===== src/rtl/alu_logic_arbiter.sv =====
`default_nettype none
// ============================================================================
// Module   : alu_logic_arbiter
// Purpose  : Two-requester round-robin front end for a registered bitwise ALU;
//            one operation in flight, result held until the consumer takes it.
// Revision : 1.0 - initial release
// ============================================================================
module alu_logic_arbiter #(
    parameter int WIDTH = 8
) (
    input  logic             clk,
    input  logic             rst,
    input  logic             req0_valid,
    input  logic [WIDTH-1:0] req0_a,
    input  logic [WIDTH-1:0] req0_b,
    input  logic [1:0]       req0_s,
    output logic             req0_ready,
    input  logic             req1_valid,
    input  logic [WIDTH-1:0] req1_a,
    input  logic [WIDTH-1:0] req1_b,
    input  logic [1:0]       req1_s,
    output logic             req1_ready,
    output logic             res_valid,
    output logic [WIDTH-1:0] res_data,
    output logic             res_id,
    input  logic             res_ready,
    output logic [15:0]      op_count
);

    typedef enum logic [1:0] {
        S_IDLE = 2'd0,
        S_EXEC = 2'd1,
        S_HOLD = 2'd2
    } state_t;

    state_t           r_state;
    logic             r_last;
    logic [WIDTH-1:0] r_a;
    logic [WIDTH-1:0] r_b;
    logic [1:0]       r_s;
    logic             r_id;
    logic             r_res_valid;
    logic [WIDTH-1:0] r_res_data;
    logic             r_res_id;
    logic [15:0]      r_op_count;

    logic             w_idle;
    logic             w_gnt0;
    logic             w_gnt1;
    logic [WIDTH-1:0] w_result;

    // r_last holds the most recent grant; requester 1 wins a tie only after 0 went last.
    assign w_idle     = (r_state == S_IDLE) && !rst;
    assign w_gnt1     = req1_valid && (!req0_valid || !r_last);
    assign w_gnt0     = req0_valid && !w_gnt1;
    assign req0_ready = w_idle && w_gnt0;
    assign req1_ready = w_idle && w_gnt1;

    always_comb begin
        w_result = '0;
        case (r_s)
            2'b00:   w_result = r_a & r_b;
            2'b01:   w_result = r_a | r_b;
            2'b10:   w_result = r_a ^ r_b;
            default: w_result = r_a & ~r_b;
        endcase
    end

    always_ff @(posedge clk) begin
        if (rst) begin
            r_state     <= S_IDLE;
            r_last      <= 1'b1;
            r_a         <= '0;
            r_b         <= '0;
            r_s         <= 2'b00;
            r_id        <= 1'b0;
            r_res_valid <= 1'b0;
            r_res_data  <= '0;
            r_res_id    <= 1'b0;
            r_op_count  <= 16'h0000;
        end else begin
            case (r_state)
                S_IDLE: begin
                    if (req0_ready || req1_ready) begin
                        r_a     <= w_gnt1 ? req1_a : req0_a;
                        r_b     <= w_gnt1 ? req1_b : req0_b;
                        r_s     <= w_gnt1 ? req1_s : req0_s;
                        r_id    <= w_gnt1;
                        r_last  <= w_gnt1;
                        r_state <= S_EXEC;
                    end
                end
                S_EXEC: begin
                    r_res_data  <= w_result;
                    r_res_id    <= r_id;
                    r_res_valid <= 1'b1;
                    r_state     <= S_HOLD;
                end
                S_HOLD: begin
                    if (res_ready) begin
                        r_res_valid <= 1'b0;
                        r_op_count  <= r_op_count + 16'd1;
                        r_state     <= S_IDLE;
                    end
                end
                default: r_state <= S_IDLE;
            endcase
        end
    end

    assign res_valid = r_res_valid;
    assign res_data  = r_res_data;
    assign res_id    = r_res_id;
    assign op_count  = r_op_count;

endmodule
`default_nettype wire


===== config.mk =====
export PLATFORM = asap7
export DESIGN_NAME = alu_logic_arbiter
export DESIGN_NICKNAME = d
export VERILOG_FILES = /design/src/rtl/alu_logic_arbiter.sv
export SDC_FILE = /design/constraint.sdc
export NUM_CORES = 1
export LEC_CHECK = 0
export BUFFER_PORTS_ARGS = -buffer_cell BUFx2_ASAP7_75t_R
export CAP_MARGIN = 40
export CORE_UTILIZATION = 59
export CORNER = TC
export CTS_CLUSTER_SIZE = 25
export DETAILED_ROUTE_END_ITERATION = 8
export MAX_ROUTING_LAYER = M5
export PLACE_DENSITY = 0.87
export SYNTH_ARGS = -nofsm -noshare
export SYNTH_HDL_FRONTEND = slang
export SYNTH_SLANG_ARGS = --single-unit

===== constraint.sdc =====
# times in ps, capacitances in fF
create_clock -name clk -period 757 [get_ports clk]
set_clock_uncertainty 5 [all_clocks]
set_input_delay 75.7 -clock clk [delete_from_list [all_inputs] [get_ports clk]]
set_output_delay 75.7 -clock clk [all_outputs]
set_load 5 [all_outputs]

# Word-level counts from Yosys, hierarchy flattened
# Index checks and enable logic that the tools add are counted.
[word_totals]
ff_bits = 48
in_bits = 41
output_inout_bits = 28
wordCells = 49
[op_classes]
n_addsub = 1
eq_ne = 6
mux = 9
bitwise_logic = 5
n_reduce_logical = 18
[ops]
columns = ["operator", "count"]
rows = [
  ["8-bit case mux with 3 select lines", 1],
  ["16-bit by 1-bit adder with 16-bit output (second input constant)", 1],
  ["8-bit AND", 2],
  ["8-bit 2-to-1 mux", 2],
  ["8-bit inverter", 1],
  ["8-bit OR", 1],
  ["2-bit AND reduction", 4],
  ["8-bit XOR", 1],
  ["2-bit 2-to-1 mux", 3],
  ["2-bit case mux with 3 select lines", 1],
  ["1-bit logical AND", 5],
  ["2-bit by 1-bit equality test with 1-bit output (second input constant)", 2],
  ["2-bit equality test (second input constant)", 2],
  ["1-bit zero test", 4],
  ["2-bit zero test", 2],
  ["1-bit logical OR", 2],
  ["2-bit by 1-bit inequality test with 1-bit output (second input constant)", 1],
  ["2-bit inequality test (second input constant)", 1],
  ["1-bit case mux with 2 select lines", 1],
  ["2-bit nonzero test", 1],
  ["1-bit 2-to-1 mux", 1],
]

# Logic depth before layout (Yosys ltp)
[logic_depth]
word_depth = 9
depth_mapped = 7
ltp_nobuf = 4

# Worst setup path after synthesis
# OpenSTA, ideal clock, no wires.
[synth_path]
path_type = "input-to-output"
start = "in req0_valid"
end = "out req0_ready"
arrival_time_ps = 213.6
required_time_ps = 676.3
setup_slack_ps = 462.7
path_stages = 4
n_path_buf = 1
cell_sequence = "INVx1 > OAI21x1 > BUFx2 > AND5x1"
[synth_between]
elab_chain_len = 6
[synth_rtl]
columns = ["item", "line_no", "text"]
rows = [
  ["from (decl)", "13", "input logic req0_valid,"],
  ["1-bit zero test", "54", "assign w_gnt1 = req1_valid && (!req0_valid || !r_last);"],
  ["1-bit logical OR", "54", ""],
  ["1-bit logical AND", "54", ""],
  ["1-bit zero test", "55", "assign w_gnt0 = req0_valid && !w_gnt1;"],
  ["1-bit logical AND *", "55", ""],
  ["1-bit logical AND *", "56", "assign req0_ready = w_idle && w_gnt0;"],
  ["to (decl)", "17", "output logic req0_ready,"],
]
# Every way passes the cells marked *; elsewhere a longest branch is shown, timed or not.

# Final worst setup path
[layout_path]
start = "reg r_last"
end = "out req0_ready"
[layout_between]
elab_chain_len = 6
[layout_rtl]
columns = ["item", "line_no", "text"]
rows = [
  ["from (decl)", "37", "logic r_last;"],
  ["from (signal assigned)", "89", "r_last <= w_gnt1;"],
  ["1-bit zero test", "54", ""],
  ["1-bit logical OR", "54", ""],
  ["1-bit logical AND", "54", ""],
  ["1-bit zero test", "55", ""],
  ["1-bit logical AND", "55", ""],
  ["1-bit logical AND", "56", ""],
]
# Every way passes these cells.

==> impl_metrics.yaml <==
clock_tree:
  cts_tree: "done"
  clock_path_buffers: 2
  cts_root_buf: "BUFx2"
  clkSlewWorstSetupHoldPaths_ps: 43
  cts_buffers: 5
  cts_setup_buffers: 0
  ctsResizeCount: 0
  ctsHoldBuffers: 0
  clock_sinks: 48
  clk_latency_ps: 57
  ctsHtreeMaxLevel: 2
global_route:
  grt_usage: 0.120
  grt-ovfl-total: 0
  grt_pass1_vias: 2832
  grt_max_degree: 42
  grt_pass1_wl_um: 1230
placement:
  gp_congestion: 0.611
  hpwl_um: 571
  portBuffers: 68
final_layout:
  nets: 405
  insertedDiodeCount: 0
  drive_gt1_frac: 0.398
  syn2layout_area_growth_pct: 13.4
setup_path:
  path_cells: "OAI21x1, AND5x1, BUFx2"
  worst_setup_path_end_kind: "primary output"
  path_class: "reg -> out"
  worstSetupStartpointType: "flop"
  path_max_fanout: 21
  critPathArrivalTime_ps: 352
  cp.required_ps: 676
  slowest_stage: "DFFHQNx1"
  path_buf_inv: 1
  max_stage_delay_ps: 109
  crit_family: "flip-flops"
floorplanning:
  die_y_um: 10.2
  rows: 30
  coreArea_sq_um: 66.0
  start_util: 0.598
  die_x_um: 10.2
  dieArea_sq_um: 104
  ios: 69
synth:
  synthDistinctLibCells: 31
  ys_ff_latch: 48
  netlist_area_sq_um: 39.5
  synthCells: 313
  synth.avg_cell_area_sq_um: 0.126
  ys_seq_area_frac: 0.354
  ys.warnings.count: 1
  syn-num-nets: 354
timing:
  worst_hold_slack_ps: 40.4
  finalCritPeriodShare: 0.571
  finalMaxSlewViolations: 0
  hold_viol_final: 0
  fmaxAchievable_mhz: 2310
  fin_setup_tns_ps: 0
  setup-violations-final: 0
  tightest_slew_ps: 233
  relSlewSlack: 0.272
  period_minus_slack_ps: 433
  rsz0062_at_grt: "false"
power:
  leakage_nw: 37.6
  peakVddDrop_v: 0.00107
  pwr_density_cell_nw_per_um2: 3610
detailed_routing:
  wl_m4_um: 70
  vias: 3061
  drtAntennaViolNets: 0
  drt-m2-wl_um: 282
  drt_iter0_drc: 109
  drc_errors: 0
  wl_m3_um: 363
  wirelength_um: 758
  viasPerCell: 7.22
  wire_per_inst_um: 1.79
  drt-pass1-iter-count: 4
job:
  drv_cap: 0
worst_hold_path:
  hp-class: "in -> reg"
status:
  status: "complete, no violations"
[cells in the mapped netlist, drive strengths merged]
master / n / area share
OR3: 15 / 0.034
AO31: 3 / 0.018
AO21: 32 / 0.071
OR2: 5 / 0.012
AOI211: 9 / 0.040
AND2: 6 / 0.013
OR4: 7 / 0.018
AND4: 3 / 0.0078
INV: 36 / 0.041
XNOR2: 2 / 0.0085
OA211: 46 / 0.14
DFFHQN: 48 / 0.35
AND3: 11 / 0.025
OAI22: 1 / 0.0037
NOR2: 10 / 0.022
OAI21: 12 / 0.035
AND5: 6 / 0.018
AO221: 1 / 0.0037
OR5: 5 / 0.015
BUF: 25 / 0.054
OA21: 4 / 0.010
NOR3: 1 / 0.0041
AOI21: 3 / 0.0089
NAND2: 22 / 0.049
[cells in the final DEF (no fill, tap or decap)]
| cell | netlist | final |
|---|---|---|
| OR2x4 | 1 | 1 |
| BUFx4f | 0 | 2 |
| NAND2x1 | 22 | 22 |
| OR2x2 | 4 | 4 |
| OR3x2 | 1 | 1 |
| AND3x2 | 1 | 1 |
| OA21x2 | 4 | 4 |
| OA211x2 | 46 | 46 |
| XNOR2x1 | 1 | 1 |
| OAI21x1 | 12 | 12 |
| OAI22x1 | 1 | 1 |
| AOI21x1 | 3 | 3 |
| AND4x1 | 3 | 3 |
| BUFx3 | 5 | 1 |
| OR3x1 | 14 | 14 |
| XNOR2x2 | 1 | 1 |
| AO31x2 | 3 | 3 |
| NOR2x1 | 10 | 10 |
| NOR3x1 | 1 | 1 |
| AND2x2 | 6 | 6 |
| AND3x1 | 10 | 10 |
| INVx2 | 2 | 2 |
| AO221x1 | 1 | 1 |
| BUFx2 | 17 | 73 |
| DFFHQNx1 | 48 | 48 |
| OR5x1 | 5 | 5 |
| AO21x1 | 32 | 32 |
| AND5x1 | 6 | 6 |
| AOI211x1 | 9 | 9 |
| INVx1 | 34 | 34 |
| OR4x1 | 7 | 7 |
[cell type report]
class	count	area [sq um]
Inverter	36	1.60
Sequential cell	48	14.0
Tap cell	60	1.75
Multi-Input combinational cell	204	21.8
Timing Repair Buffer	69	5.04
Clock buffer	7	0.598
Fill cell	357	21.3
[stage by stage]
| step | power, mW | util | instance area [sq um] | setup WS (ps) | instances |
|---|---|---|---|---|---|
| after floorplan | 0.124 | - | 39.5 | 463 | 313 |
| after global placement | 0.130 | 0.669 | 44.2 | 351 | 417 |
| after detailed placement | 0.130 | 0.669 | 44.2 | 351 | 417 |
| after CTS | 0.162 | 0.678 | 44.8 | 328 | 424 |
| after global routing | 0.166 | 0.678 | 44.8 | 312 | 424 |
| final | 0.162 | 0.678 | 44.8 | 324 | 424 |
[worst reg2reg max path: stages (launching register included)]
cell      delay, ps
DFFHQNx1        122
NAND2x1          37
OR3x1            41
BUFx3            48
NAND2x1          37
OA211x2          30
[registers in the layout (all words and copies together), names as in the netlist]
name / flops
r_a: 8
res_valid: 1
r_s: 2
r_b: 8
op_count: 16
r_id: 1
r_state: 2
r_last: 1
res_data: 8
res_id: 1
[worst paths after layout]
check | startpoint | end | slack (ps) | cells after the start
worst min register to register | op_count[7]$_SDFFE_PP0P_ | op_count[7]$_SDFFE_PP0P_ | 60 | 1
worst max-delay path | r_last$_SDFFE_PP1P_ | req0_ready | 324 | 3
worst min-delay path | res_ready | r_state[1]$_SDFFE_PP0P_ | 40 | 3
worst max register to register | r_state[1]$_SDFFE_PP0P_ | r_b[7]$_SDFFE_PP0P_ | 424 | 5
[kinds of logic (layout without fill, tap and decap cells)]
family / count (synthesis) / count (layout) / share of synthesized area
buffers and inverters: 61 / 112 / 0.0941
and+or+nand+nor: 91 / 91 / 0.217
xor gates and xnor gates: 2 / 2 / 0.00849
AOI/OAI and AO/OA: 111 / 111 / 0.326
DFF: 48 / 48 / 0.354
[report_power, final]
group | total [mW] | switching (mW) | internal, mW
logic | 0.0379 | 0.0187 | 0.0191
registers | 0.0892 | 0.00747 | 0.0817
clock network | 0.0345 | 0.0229 | 0.0116
total | 0.162 | 0.0491 | 0.112
[metal layers]
| layer | vias up | part of all wire | GRT usage |
|---|---|---|---|
| M1 | 1229 | - | - |
| M5 | 0 | 0.055 | 0.0353 |
| M4 | 47 | 0.092 | 0.0226 |
| M2 | 1568 | 0.37 | 0.214 |
| M6 | 0 | 0 | - |
| M3 | 217 | 0.48 | 0.179 |
| M7 | - | 0 | - |
No activity file was read; power rests on OpenSTA's default activity.
